<file path="config.mk">
export PLATFORM = asap7
export DESIGN_NAME = segment_sequencer
export DESIGN_NICKNAME = d
export VERILOG_FILES = /design/src/rtl/segment_sequencer_pkg.sv /design/src/rtl/segment_index_counter.sv /design/src/rtl/segment_sequencer.sv
export SDC_FILE = /design/constraint.sdc
export NUM_CORES = 1
export LEC_CHECK = 0
export ABC_AREA = 1
export BUFFER_PORTS_ARGS = -buffer_cell BUFx2_ASAP7_75t_R
export CORE_UTILIZATION = 55
export CORNER = WC
export CTS_BUF_LIST = BUFx2_ASAP7_75t_R
export CTS_CLUSTER_SIZE = 28
export DETAILED_ROUTE_END_ITERATION = 8
export PLACE_DENSITY = 0.77
export SLEW_MARGIN = 10
export SYNTH_ARGS = -nofsm -noshare
export SYNTH_HDL_FRONTEND = slang
export SYNTH_SLANG_ARGS = --single-unit
</file>
<file path="constraint.sdc">
# times in ps, capacitances in fF
create_clock -name CLK -period 1665 [get_ports CLK]
set_input_delay 333 -clock CLK [delete_from_list [all_inputs] [get_ports CLK]]
set_output_delay 333 -clock CLK [all_outputs]
set_load 2 [all_outputs]
</file>
<file path="src/rtl/segment_sequencer_pkg.sv">
// Shared types and constants for the N-segment playback sequencer.
package segment_sequencer_pkg;

  typedef enum logic [1:0] {
    MODE_IMMEDIATE = 2'd0,
    MODE_AT_WRAP   = 2'd1,
    MODE_EXT_TRIG  = 2'd2
  } transition_mode_t;

  typedef enum logic [1:0] {
    ST_RUN     = 2'd0,
    ST_PENDING = 2'd1,
    ST_STOPPED = 2'd2
  } seq_state_t;

  // Repeat value meaning "loop forever"; sliced down to the instance width.
  localparam int unsigned REP_MAX_WIDTH = 64;
  localparam logic [REP_MAX_WIDTH-1:0] REP_INFINITE = '1;

  function automatic int unsigned seg_width(input int unsigned n);
    return (n > 2) ? $clog2(n) : 1;
  endfunction

endpackage

</file>
<file path="src/rtl/segment_index_counter.sv">
// Divider, read index and loop counter for the active segment.
// Active settings are captured only on load; live inputs are otherwise ignored.
module segment_index_counter
  import segment_sequencer_pkg::*;
#(
  parameter int unsigned IDX_WIDTH = 16,
  parameter int unsigned DIV_WIDTH = 32,
  parameter int unsigned REP_WIDTH = 32
) (
  input  logic                 clk,
  input  logic                 rst,
  input  logic                 load,
  input  logic [IDX_WIDTH-1:0] load_cycle,
  input  logic [DIV_WIDTH-1:0] load_div,
  input  logic [REP_WIDTH-1:0] load_rep,
  output logic [IDX_WIDTH-1:0] idx,
  output logic                 idx_strobe,
  output logic                 stop,
  output logic                 wrap_c
);

  logic [IDX_WIDTH-1:0] cycle_q, cycle_d;
  logic [DIV_WIDTH-1:0] div_q, div_d;
  logic [REP_WIDTH-1:0] rep_q, rep_d;
  logic [DIV_WIDTH-1:0] div_cnt_q, div_cnt_d;
  logic [REP_WIDTH-1:0] loop_q, loop_d;
  logic [IDX_WIDTH-1:0] idx_q, idx_d;
  logic                 strobe_q, strobe_d;
  logic                 stop_q, stop_d;

  logic tc_c;
  logic last_c;
  logic rep_inf_c;

  assign tc_c      = (div_cnt_q == div_q - DIV_WIDTH'(1));
  assign last_c    = (idx_q == cycle_q);
  assign rep_inf_c = (rep_q == REP_INFINITE[REP_WIDTH-1:0]);
  assign wrap_c    = ~stop_q & tc_c & last_c;

  always_comb begin
    cycle_d   = cycle_q;
    div_d     = div_q;
    rep_d     = rep_q;
    div_cnt_d = div_cnt_q;
    loop_d    = loop_q;
    idx_d     = idx_q;
    strobe_d  = 1'b0;
    stop_d    = stop_q;
    if (load) begin
      cycle_d   = load_cycle;
      div_d     = (load_div == '0) ? DIV_WIDTH'(1) : load_div;
      rep_d     = load_rep;
      div_cnt_d = '0;
      loop_d    = '0;
      idx_d     = '0;
      strobe_d  = 1'b1;
      stop_d    = 1'b0;
    end else if (!stop_q) begin
      if (tc_c) begin
        div_cnt_d = '0;
        if (last_c) begin
          // Final loop ends by freezing on the last index rather than wrapping.
          if (!rep_inf_c && (loop_q == rep_q)) begin
            stop_d = 1'b1;
          end else begin
            idx_d    = '0;
            loop_d   = loop_q + REP_WIDTH'(1);
            strobe_d = 1'b1;
          end
        end else begin
          idx_d    = idx_q + IDX_WIDTH'(1);
          strobe_d = 1'b1;
        end
      end else begin
        div_cnt_d = div_cnt_q + DIV_WIDTH'(1);
      end
    end
  end

  always_ff @(posedge clk or posedge rst) begin
    if (rst) begin
      cycle_q   <= '0;
      div_q     <= DIV_WIDTH'(1);
      rep_q     <= REP_INFINITE[REP_WIDTH-1:0];
      div_cnt_q <= '0;
      loop_q    <= '0;
      idx_q     <= '0;
      strobe_q  <= 1'b0;
      stop_q    <= 1'b0;
    end else begin
      cycle_q   <= cycle_d;
      div_q     <= div_d;
      rep_q     <= rep_d;
      div_cnt_q <= div_cnt_d;
      loop_q    <= loop_d;
      idx_q     <= idx_d;
      strobe_q  <= strobe_d;
      stop_q    <= stop_d;
    end
  end

  assign idx        = idx_q;
  assign idx_strobe = strobe_q;
  assign stop       = stop_q;

endmodule

</file>
<file path="src/rtl/segment_sequencer.sv">
// N-segment playback sequencer: request FSM and per-segment settings mux.
// SEGMENT_SEQUENCER_EXT_TRIG_EN adds the TRIG port and the external-trigger mode.
module segment_sequencer
  import segment_sequencer_pkg::*;
#(
  parameter  int unsigned NUM_SEGMENTS = 2,
  parameter  int unsigned IDX_WIDTH    = 16,
  parameter  int unsigned DIV_WIDTH    = 32,
  parameter  int unsigned REP_WIDTH    = 32,
  localparam int unsigned SEG_W        = seg_width(NUM_SEGMENTS)
) (
  input  logic                              CLK,
  input  logic                              RST,
  input  logic                              UPDATE,
  input  logic [SEG_W-1:0]                  REQ_SEGMENT,
  input  logic [1:0]                        TRANSITION_MODE,
  input  logic [NUM_SEGMENTS*IDX_WIDTH-1:0] CYCLE,
  input  logic [NUM_SEGMENTS*DIV_WIDTH-1:0] FREQ_DIV,
  input  logic [NUM_SEGMENTS*REP_WIDTH-1:0] REP,
`ifdef SEGMENT_SEQUENCER_EXT_TRIG_EN
  input  logic                              TRIG,
`endif
  output logic [IDX_WIDTH-1:0]              IDX,
  output logic                              IDX_STROBE,
  output logic [SEG_W-1:0]                  SEGMENT,
  output logic                              STOP,
  output logic                              BUSY
);

  seq_state_t       state_q, state_d;
  logic [SEG_W-1:0] pend_seg_q, pend_seg_d;
  transition_mode_t pend_mode_q, pend_mode_d;
  logic [SEG_W-1:0] segment_q, segment_d;
  logic             busy_q, busy_d;

  logic                 mode_ok_c;
  logic                 req_ok_c;
  logic                 load_c;
  logic [SEG_W-1:0]     tgt_seg_c;
  logic                 trig_rise_c;
  logic                 cnt_wrap_c;
  logic                 cnt_stop;
  logic [IDX_WIDTH-1:0] sel_cycle_c;
  logic [DIV_WIDTH-1:0] sel_div_c;
  logic [REP_WIDTH-1:0] sel_rep_c;

`ifdef SEGMENT_SEQUENCER_EXT_TRIG_EN
  logic [2:0] trig_sync_q, trig_sync_d;

  // Two stages of synchronisation plus one for edge detection.
  always_comb begin
    trig_sync_d = {trig_sync_q[1:0], TRIG};
  end

  always_ff @(posedge CLK or posedge RST) begin
    if (RST) trig_sync_q <= '0;
    else     trig_sync_q <= trig_sync_d;
  end

  assign trig_rise_c = trig_sync_q[1] & ~trig_sync_q[2];
  assign mode_ok_c   = (TRANSITION_MODE != 2'd3);
`else
  assign trig_rise_c = 1'b0;
  assign mode_ok_c   = (TRANSITION_MODE == 2'(MODE_IMMEDIATE)) ||
                       (TRANSITION_MODE == 2'(MODE_AT_WRAP));
`endif

  assign req_ok_c = UPDATE & mode_ok_c & (32'(REQ_SEGMENT) < NUM_SEGMENTS);

  // State register
  always_ff @(posedge CLK or posedge RST) begin
    if (RST) begin
      state_q     <= ST_RUN;
      pend_seg_q  <= '0;
      pend_mode_q <= MODE_IMMEDIATE;
      segment_q   <= '0;
      busy_q      <= 1'b0;
    end else begin
      state_q     <= state_d;
      pend_seg_q  <= pend_seg_d;
      pend_mode_q <= pend_mode_d;
      segment_q   <= segment_d;
      busy_q      <= busy_d;
    end
  end

  // Next state: a fresh request is judged on its own mode; AT_WRAP on a frozen
  // segment has no wrap to wait for, so it switches straight away.
  always_comb begin
    state_d     = state_q;
    pend_seg_d  = pend_seg_q;
    pend_mode_d = pend_mode_q;
    load_c      = 1'b0;
    tgt_seg_c   = pend_seg_q;
    if (req_ok_c) begin
      tgt_seg_c = REQ_SEGMENT;
      if ((TRANSITION_MODE == 2'(MODE_IMMEDIATE)) ||
          ((TRANSITION_MODE == 2'(MODE_AT_WRAP)) && cnt_stop)) begin
        load_c = 1'b1;
      end else begin
        state_d     = ST_PENDING;
        pend_seg_d  = REQ_SEGMENT;
        pend_mode_d = transition_mode_t'(TRANSITION_MODE);
      end
    end else if (state_q == ST_PENDING) begin
      if (((pend_mode_q == MODE_AT_WRAP) && cnt_wrap_c) ||
          ((pend_mode_q == MODE_EXT_TRIG) && trig_rise_c)) begin
        load_c = 1'b1;
      end
    end else if ((state_q == ST_RUN) && cnt_stop) begin
      state_d = ST_STOPPED;
    end
    if (load_c) state_d = ST_RUN;
  end

  // Registered outputs
  always_comb begin
    segment_d = segment_q;
    busy_d    = (state_d == ST_PENDING);
    if (load_c) segment_d = tgt_seg_c;
  end

  // Settings of the segment being switched to
  always_comb begin
    sel_cycle_c = '0;
    sel_div_c   = '0;
    sel_rep_c   = '0;
    for (int unsigned k = 0; k < NUM_SEGMENTS; k++) begin
      if (tgt_seg_c == SEG_W'(k)) begin
        sel_cycle_c = CYCLE[k*IDX_WIDTH +: IDX_WIDTH];
        sel_div_c   = FREQ_DIV[k*DIV_WIDTH +: DIV_WIDTH];
        sel_rep_c   = REP[k*REP_WIDTH +: REP_WIDTH];
      end
    end
  end

  segment_index_counter #(
    .IDX_WIDTH (IDX_WIDTH),
    .DIV_WIDTH (DIV_WIDTH),
    .REP_WIDTH (REP_WIDTH)
  ) u_counter (
    .clk        (CLK),
    .rst        (RST),
    .load       (load_c),
    .load_cycle (sel_cycle_c),
    .load_div   (sel_div_c),
    .load_rep   (sel_rep_c),
    .idx        (IDX),
    .idx_strobe (IDX_STROBE),
    .stop       (cnt_stop),
    .wrap_c     (cnt_wrap_c)
  );

  assign SEGMENT = segment_q;
  assign STOP    = cnt_stop;
  assign BUSY    = busy_q;

endmodule

</file>
==> results.toml, run 1 <==
[status]
status = "completed"

[clock_network]
tritoncts = "done"
postCtsHoldBufs = 0
cts_setup_buffers = 0
cts.sinks = 169
clock_latency_ps = 145
clkTransAtPathRegs_ps = 85
clockRootBuffer = "BUFx2"
cts_inserted_buffers = 17
clk_path_buf_depth = 2
ctsResizeCount = 0
h-tree-depth = 4

[floorplanning]
die_height_um = 21.09
ios = 186
start_util = 0.5577
chipWidth_um = 21.09
fp-row-count = 70
die_area_um2 = 444.6
design.core.area_um2 = 359.3

[routing]
drtPass1Iterations = 4
drt-total-wl_mm = 4.136
vias = 14210
ant_nets = 0
drc = 0
drtIter0Drc = 298
vias_per_cell = 6.820
wl_per_cell_um = 1.986

[global_routing]
use_m3 = 0.2380
grt_util_m4 = 0.03305
globalRoute.totalOverflow = 0
grt_pass1_wl_mm = 6.584
grt_pass1_vias = 13420
grt_busiest_layer = "M2"
grt_start_max_net_pins = 81
use_m2 = 0.2682
grtUsageTotal = 0.1157

[sta]
slew_viol_final = 0
rsz0062_at_grt = "false"
finalHoldViolCount = 0
tightest_slew_ps = 270.2
tns_ps = 0
period_share = 0.6692
fin_crit_ps = 1114
finalWorstSetupSlack_ps = 550.7
finClkSkew_ps = 19.24
relSlewSlack = 0.1558
clock.fmax_ghz = 0.8974
setup_viol = 0

[worst_setup_path]
cp_max_fo = 58
arrival_ps = 1220
path_cells = "NAND2x2 > NOR2x1 > NAND2x2 > NOR2x2 > NAND3x2 > NOR2x1 > NAND2x1 > NAND2x1 > AOI21x1 > NOR2x1 > NAND2x1 > NOR2x1 > NAND3x1 > OAI21x1 > BUFx2 > NAND2x2 > BUFx5 > NAND2x1 > OAI21x1"
r2r_cells = 19
cp_num_buf_inv = 2
required_ps = 1771
slowest_delay_ps = 147
ff2ff_setup_slack_ps = 551
endpoint_kind = "flop"
startpoint_type = "flop"
crit_type = "flop to flop"
cp_top_family = "simple AND/OR/NAND/NOR gates"
path_depth = 19
crit_path_top_delay_cell = "DFFASRHQNx1"

[synthesis]
synth_cell_types = 35
synth.area.top_cells = "DFFASRHQNx1 (32%), NOR2x1 (9.9%), NAND2x1 (9.6%), XOR2x2 (6.3%), INVx1 (6.1%)"
post-synth-top-area-fraction = 0.3197
yosys.area.top_type = "DFFASRHQNx1"
synthTopCellsByCount = "INVx1 (279), NOR2x1 (226), NAND2x1 (220), DFFASRHQNx1 (169), AO21x1 (112)"
synthMostInstantiatedCell = "INVx1"
synthCells = 1609
yosysSeqAreaShare = 0.3197
postSynthAreaPerCell_um2 = 0.1245
async_reset_ff_frac = 1.000
synthesis.area_um2 = 200.4
ys_ff_latch = 169
synth_ff_type = "DFFASRHQNx1"
yosys_warnings = 1

[power]
power_frac_seq = 0.375
power_frac_comb = 0.413
intPower_mw = 0.1405
p_switching_mw = 0.1081
p_leak_nw = 2080
p_clk_frac = 0.211
p_sw_frac = 0.4314
ir_worst_vdd_v = 0.0004692
p_per_area_nw_per_um2 = 1115

[placement]
numPortBuffers = 185
dpl.hpwl_mm = 3.296
pre_cts_ws_ps = 578.7
place.gp.congestion = 0.5996

[finish]
syn_to_final_growth_pct = 12.21
nets = 2096
antenna_cells = 0
layout-drive-gt1-share = 0.2275

[min_path]
hold_path_depth = 1
hold_class = "flop to flop"

[job]
cap_violations = 0
-- flip-flops by register name (all words and copies together), names as in the netlist --
register and cells:
pend_mode_q 2, u_counter.div_cnt_q 32, u_counter.loop_q 32, u_counter.stop 1, u_counter.div_q 32, pend_seg_q 1, BUSY 1, SEGMENT 1
state_q 2, u_counter.idx_strobe 1, u_counter.rep_q 32, u_counter.cycle_q 16, u_counter.idx 16
-- kinds of logic (layout without fill, tap and decap cells) --
logic type                count (synthesis)  after routing  synth area share
and+or+nand+nor                         667            667            0.3352
buffers and inverters                   345            511           0.08732
AOI/OAI and AO/OA                       306            306            0.1606
DFF                                     169            169            0.3197
xor gates and xnor gates                121            121           0.09686
other                                     1            169         0.0002183
-- stage by stage --
step	total power, mW	instance area, um^2	instances	util	hold WS (ps)
after global placement	0.1980	221.4	2051	0.6163	83.52
final	0.2507	224.8	2083	0.6258	84.02
after detailed placement	0.1991	221.4	2051	0.6163	84.72
after CTS	0.2509	224.8	2083	0.6258	82.33
after floorplan	0.1840	207.7	1777	-	78.20
after global routing	0.2600	224.8	2083	0.6258	84.67
-- placed cells by master (no fill, tap or decap), types with 3 or more instances in the layout --
| master | Yosys | layout |
|---|---|---|
| AO21x1 | 112 | 110 |
| BUFx2 | 45 | 210 |
| AND2x2 | 26 | 26 |
| OR3x1 | 6 | 6 |
| AND4x1 | 15 | 15 |
| AND3x1 | 33 | 33 |
| OR5x1 | 7 | 7 |
| INVx2 | 1 | 3 |
| OA21x2 | 43 | 43 |
| OAI21x1 | 101 | 101 |
| AND5x1 | 12 | 12 |
| OR4x1 | 12 | 12 |
| XOR2x2 | 79 | 79 |
| NAND3x1 | 32 | 32 |
| NOR2x1 | 226 | 226 |
| NOR2x2 | 5 | 5 |
| BUFx5 | 0 | 4 |
| INVx5 | 0 | 3 |
| TIEHIx1 | 1 | 169 |
| INVx1 | 279 | 277 |
| NAND2x2 | 9 | 9 |
| INVx4 | 0 | 3 |
| XNOR2x2 | 42 | 42 |
| AOI21x1 | 39 | 39 |
| AO221x1 | 3 | 3 |
| NAND2x1 | 220 | 220 |
| NOR3x1 | 62 | 62 |
| DFFASRHQNx1 | 169 | 169 |
-- cell type report --
cell class | instances | area, um^2
clock inverters | 15 | 2.172
clock buffers | 17 | 1.239
well taps | 140 | 4.082
fillers | 1997 | 134.4
multi-input cells | 1094 | 118.8
repair buffers | 199 | 14.77
inverters | 280 | 12.32
flip-flops and latches | 169 | 64.06
tie cells | 169 | 7.392
-- metal layers --
| layer | part of all wire | routed length (um) | vias to the layer above |
|---|---|---|---|
| M1 | - | - | 5531 |
| M7 | 0 | 0 | - |
| M3 | 0.50 | 2063 | 826 |
| M4 | 0.11 | 471 | 140 |
| M6 | 0 | 0 | 0 |
| M5 | 0.032 | 133 | 0 |
| M2 | 0.35 | 1467 | 7710 |
-- path summary, 6_finish.rpt --
path | start | end
setup / recovery | u_counter.div_q[5] | u_counter.rep_q[13]
hold / removal | pend_mode_q[0] | pend_mode_q[0]
setup reg to reg | u_counter.div_q[5] | u_counter.rep_q[13]
hold reg to reg | pend_mode_q[0] | pend_mode_q[0]
max in group asynchronous | RST | u_counter.rep_q[4]
min in group asynchronous | RST | u_counter.idx[6]
-- power by group through the flow --
stage                     combinational, mW  sequential, mW  clock [mW]
after floorplan                      0.0918          0.0922           0
after global placement                0.102          0.0960           0
after detailed placement              0.103          0.0960           0
after CTS                             0.103          0.0940      0.0535
after global routing                  0.109          0.0949      0.0562
final                                 0.104          0.0941      0.0530
(Power assumes the default switching activity.)
==> run 2: changes to the inputs <==
==> constraint.sdc (replaced) <==
# times in ps, capacitances in fF
create_clock -name CLK -period 1105 [get_ports CLK]
set_input_delay 221 -clock CLK [delete_from_list [all_inputs] [get_ports CLK]]
set_output_delay 221 -clock CLK [all_outputs]
set_load 2 [all_outputs]
==> run 2 against run 1 <==
Highest routed layer unchanged; power up 50%; critical path depth down 1; sequential share of layout area down 0.083 points; utilization up 0.18 points; critical path type unchanged.
==> results.toml, run 2 (synthesis gave the netlist of run 1 again) <==
[floorplanning]
ios = 186
die_height_um = 21.09
fp-row-count = 70
design.core.area_um2 = 359.3
die_area_um2 = 444.6
start_util = 0.5577
chipWidth_um = 21.09

[placement]
dpl.hpwl_mm = 3.293
pre_cts_ws_ps = 175.3
place.gp.congestion = 0.5966
numPortBuffers = 185

[job]
cap_violations = 0

[power]
p_leak_nw = 2090
ir_worst_vdd_v = 0.0007904
total_power_mw = 0.3767
p_per_area_nw_per_um2 = 1671

[worst_setup_path]
slowest_delay_ps = 151
startpoint_type = "flop"
crit_type = "flop to flop"
required_ps = 1213
arrival_ps = 1057
cp_max_fo = 15
endpoint_kind = "flop"
path_common_cell = "NAND2x1"
path_cells = "NAND2x2 > NOR2x2 > NAND2x2 > NOR2x2 > NAND3x2 > NOR2x1 > NAND2x1 > NAND2x1 > AOI21x1 > NOR2x1 > NAND2x1 > NOR2x1 > NAND3x1 > OAI21x1 > AOI21x1 > BUFx3 > NAND2x1 > OAI21x1"
cp_top_family = "simple AND/OR/NAND/NOR gates"
crit_path_top_delay_cell = "DFFASRHQNx1"
cp_num_buf_inv = 1
ff2ff_setup_slack_ps = 156

[clock_network]
ctsResizeCount = 0
h-tree-depth = 4
cts_setup_buffers = 0
tritoncts = "done"
clockRootBuffer = "BUFx2"
cts.sinks = 169
postCtsHoldBufs = 0
cts_inserted_buffers = 17
clkTransAtPathRegs_ps = 82
clk_path_buf_depth = 2
clock_latency_ps = 147

[global_routing]
grt_start_max_net_pins = 78
grtUsageTotal = 0.1147
globalRoute.totalOverflow = 0
grt_pass1_wl_mm = 6.518
grt_pass1_vias = 13360

[routing]
wl_per_cell_um = 1.962
vias_per_cell = 6.763
drtIter0Drc = 338
ant_nets = 0
drc = 0
drtPass1Iterations = 4
drt-total-wl_mm = 4.093
vias = 14110

[finish]
nets = 2099
layout-drive-gt1-share = 0.2287
fin_util = 0.6276
multiInputGateArea_um2 = 118.8
antenna_cells = 0
fillers = 1958
layout_common_cells = "INVx1 (277), NOR2x1 (226), NAND2x1 (220), BUFx2 (209)"
syn_to_final_growth_pct = 12.54
final_common_cell = "INVx1"
area.sequential_um2 = 64.06

[sta]
hold_slack_ps = 79.38
tightest_slew_ps = 267.2
clock.fmax_ghz = 1.054
finalWorstSetupSlack_ps = 156.0
relSlewSlack = 0.1649
slew_viol_final = 0
period_share = 0.8588
finalHoldViolCount = 0
rsz0062_at_grt = "false"
fin_crit_ps = 949.0
finClkSkew_ps = 18.32
tns_ps = 0
setup_viol = 0

[min_path]
hold_class = "flop to flop"

[status]
status = "completed"
==> run 2: cell types whose count changed in the layout (fill, tap and decap cells not counted), sizes merged <==
cell / previous run / this run
BUF: 216 / 219
CKINVDC: 3 / 4
INV: 292 / 291
==> run 2: final cells by class <==
cell class / instances / share of cell area
clock inverters: 15 / 0.01067
clock buffers: 17 / 0.005496
inverters: 280 / 0.05477
multi-input cells: 1094 / 0.5268
flip-flops and latches: 169 / 0.2841
repair buffers: 202 / 0.06725
well taps: 140 / 0.01811
tie cells: 169 / 0.03278
==> run 2: power breakdown <==
group	switching, mW	internal [mW]	total, mW
registers	0.0212	0.120	0.142
clock network	0.0592	0.0209	0.0802
logic	0.0828	0.0705	0.155
==> run 2: path summary, 6_finish.rpt <==
| kind | from | end | cells past startpoint |
|---|---|---|---|
| worst min register to register | pend_mode_q[0] | pend_mode_q[0] | 1 |
| min in group asynchronous | RST | u_counter.div_q[28] | 2 |
| worst max-delay path | u_counter.div_q[1] | u_counter.idx[13] | 18 |
| max in group asynchronous | RST | u_counter.rep_q[23] | 3 |
| worst min-delay path | pend_mode_q[0] | pend_mode_q[0] | 1 |
| worst max register to register | u_counter.div_q[1] | u_counter.idx[13] | 18 |
==> run 2: metrics by stage <==
step	cells	instance area (um^2)
after floorplan	1777	207.7
after global placement	2054	221.8
after detailed placement	2054	221.8
after CTS	2086	225.5
after global routing	2086	225.5
final	2086	225.5
==> run 2: per-layer routing <==
| metal | vias to the layer above | global-route usage | routed length (um) |
|---|---|---|---|
| M2 | 7628 | 0.2689 | 1499 |
| M7 | - | 0 | 0 |
| M3 | 809 | 0.2320 | 2030 |
| M5 | 0 | 0.02618 | 137 |
| M1 | 5536 | - | - |
| M4 | 134 | 0.03332 | 426 |
| M6 | 0 | 0 | 0 |
==> run 2: worst register-to-register path: stages, from the launching register on <==
cell	delay (ps)
DFFASRHQNx1	151
NAND2x2	47
NOR2x2	38
NAND2x2	37
NOR2x2	39
NAND3x2	41
NOR2x1	42
NAND2x1	38
NAND2x1	22
AOI21x1	30
NOR2x1	25
NAND2x1	25
NOR2x1	32
NAND3x1	48
OAI21x1	52
AOI21x1	128
BUFx3	85
NAND2x1	21
OAI21x1	14
==> run 3: changes to the inputs <==
--- a/config.mk
+++ b/config.mk
@@ -16,4 +16,6 @@
 export SLEW_MARGIN = 10
 export SYNTH_ARGS = -nofsm -noshare
 export SYNTH_HDL_FRONTEND = slang
+export SYNTH_HIERARCHICAL = 1
+export SYNTH_MINIMUM_KEEP_SIZE = 0
 export SYNTH_SLANG_ARGS = --single-unit
==> run 3 against run 2 <==
Synthesized cell count is 0.68% higher; sequential share of layout area is 0.066 points lower; sequential cell count stayed put.
==> results.toml, run 3 <==
[placement]
numPortBuffers = 185
place_inst = 2073
place.gp.congestion = 0.6160
pre_cts_ws_ps = 40.06
dpl.hpwl_mm = 3.294
dpl_cell_area_um2 = 222.5

[finish]
final_cells = 2113
layout-drive-gt1-share = 0.2793
layout_common_cells = "NAND2x1 (283), INVx1 (237), BUFx2 (222), NOR2x1 (200)"
final_common_cell = "NAND2x1"
fin_util = 0.6273
fin_area_um2 = 226.0
nets = 2126
antenna_cells = 0
syn_to_final_growth_pct = 12.56
fillers = 2044

[sta]
rsz0062_at_grt = "false"
hold_slack_ps = 94.17
setup_viol = 0
fin_crit_ps = 1052
finalHoldViolCount = 0
tns_ps = 0
finClkSkew_ps = 16.22
finalWorstSetupSlack_ps = 53.05
tightest_slew_ps = 267.4
clock.fmax_ghz = 0.9506
relSlewSlack = 0.1644
slew_viol_final = 0
period_share = 0.9520

[worst_setup_path]
r2r_cells = 24
worstReg2RegEnd = "u_counter/div_cnt_q[11]"
startpoint_type = "flop"
cp_max_fo = 12
r2r-start = "u_counter/div_q[0]"
endpoint_kind = "flop"
required_ps = 1214
ff2ff_setup_slack_ps = 53
arrival_ps = 1161
crit_type = "flop to flop"

[global_routing]
grtUsageTotal = 0.1108
grt_busiest_layer = "M2"
grt_pass1_wl_mm = 6.458
use_m2 = 0.2477
grt_start_max_net_pins = 78
grt_pass1_vias = 13200
use_m3 = 0.2326
globalRoute.totalOverflow = 0
grt_util_m4 = 0.02754

[synthesis]
yosys.area.top_type = "DFFASRHQNx1"
ys_ff_latch = 169
synth_cell_types = 38
yosys_warnings = 33
async_reset_ff_frac = 1.000
synth.area.top_cells = "DFFASRHQNx1 (32%), NAND2x1 (12%), NOR2x1 (8.7%), XOR2x2 (5.8%), INVx1 (5.2%)"
synthMostInstantiatedCell = "NAND2x1"
synthTopCellsByCount = "NAND2x1 (283), INVx1 (239), NOR2x1 (200), DFFASRHQNx1 (169), AO21x1 (99)"
post-synth-top-area-fraction = 0.3191
synth_ff_type = "DFFASRHQNx1"
synthesis.area_um2 = 200.8
postSynthAreaPerCell_um2 = 0.1239
yosysSeqAreaShare = 0.3191
synthCells = 1620

[min_path]
hold_path_depth = 1
hold_class = "flop to flop"
min-delay-start = "pend_mode_q[0]"
min_to = "pend_mode_q[0]"

[clock_network]
tritoncts = "done"
clk_path_buf_depth = 2
h-tree-depth = 4
clockRootBuffer = "BUFx2"
clock_latency_ps = 140
cts_inserted_buffers = 17
clkTransAtPathRegs_ps = 77
cts.sinks = 169

[job]
cap_violations = 0

[power]
p_clk_frac = 0.168
p_leak_nw = 2124
p_sw_frac = 0.4270
power_frac_seq = 0.363
p_per_area_nw_per_um2 = 1891
ir_worst_vdd_v = 0.0006708
p_switching_mw = 0.1825
total_power_mw = 0.4273
intPower_mw = 0.2427
power_frac_comb = 0.469

[floorplanning]
design.core.area_um2 = 360.3
die_area_um2 = 445.5
die_height_um = 21.11
chipWidth_um = 21.11
fp-row-count = 70
ios = 186
start_util = 0.5573

[routing]
drt-total-wl_mm = 4.067
drc = 0
ant_nets = 0
vias_per_cell = 6.779
drtPass1Iterations = 4
vias = 14330
wl_per_cell_um = 1.925
drtIter0Drc = 263

[status]
status = "completed"
## run 3: cell types whose count changed after synthesis, sizes merged, moves of 6 or more
cell / delta
OA21: +47
OR2: +6
AOI21: -7
OR4: +12
OAI21: -41
AND2: +7
NOR3: -46
AO21: -13
AND3: +14
OR3: +14
NAND2: +89
INV: -37
NOR2: -24
## run 3: worst max-delay path by stage
stage                       start                       to
3_5_place_dp   u_counter/div_q[9]  u_counter/div_cnt_q[10]
3_3_place_gp   u_counter/div_q[9]  u_counter/div_cnt_q[10]
6_report       u_counter/div_q[0]  u_counter/div_cnt_q[11]
5_1_grt        u_counter/div_q[0]  u_counter/div_cnt_q[11]
4_1_cts        u_counter/div_q[9]  u_counter/div_cnt_q[10]
2_1_floorplan  u_counter/div_q[4]  u_counter/div_cnt_q[30]
## run 3: logic make-up after synthesis
group | Yosys count | synth area share
and+or+nand+nor | 726 | 0.3503
xor gates and xnor gates | 121 | 0.09673
other | 2 | 0.0004357
AOI/OAI and AO/OA | 297 | 0.1538
DFF | 169 | 0.3191
buffers and inverters | 305 | 0.07966
## run 3: repair_timing
action | CTS | global route
setup endpoints to repair | 0 | 4
hold endpoints to repair | 0 | 0
resized for setup | 0 | 1
setup buffers | 0 | 7
hold buffers | 0 | 0
## run 3: final cells by class
cell class,count,area (um^2),area share
clock inverters,15,1.268,0.005613
flip-flops and latches,169,64.06,0.2835
multi-input cells,1144,120.8,0.5344
inverters,243,10.79,0.04774
clock buffers,17,1.239,0.005484
repair buffers,216,16.40,0.07258
tie cells,169,7.392,0.03271
well taps,140,4.082,0.01806
## run 3: power groups by stage
stage                     Sequential, mW  Combinational, mW  Clock (mW)
final                              0.155              0.201      0.0718
after global routing               0.157              0.211      0.0768
after CTS                          0.155              0.198      0.0726
after detailed placement           0.159              0.198           0
after global placement             0.158              0.195           0
after floorplan                    0.154              0.176           0
## run 3: per-layer routing
metal	vias to the layer above	routed length, um
M1	5609	-
M2	7710	1422
M3	843	2084
M4	163	398
M5	0	161
M6	0	0
M7	-	0
## run 3: worst max-delay path, cell delays in order (launching register included)
cell and delay (ps):
DFFASRHQNx1 119, NAND2x2 42, NOR2x2 63, NAND2x2 53, NOR2x1 43, NAND2x1 38, XOR2x2 53, NAND2x1 21
NOR2x1 19, NAND2x1 22, NOR3x1 23, NAND3x1 51, NOR2x1 39, INVx1 27, NOR3x1 26, AOI21x1 37
NOR2x2 52, NOR2x1 31, INVx1 25, BUFx2 53, AND2x2 47, NAND2x1 31, NOR2x1 30, NAND2x1 27
AND3x1 39
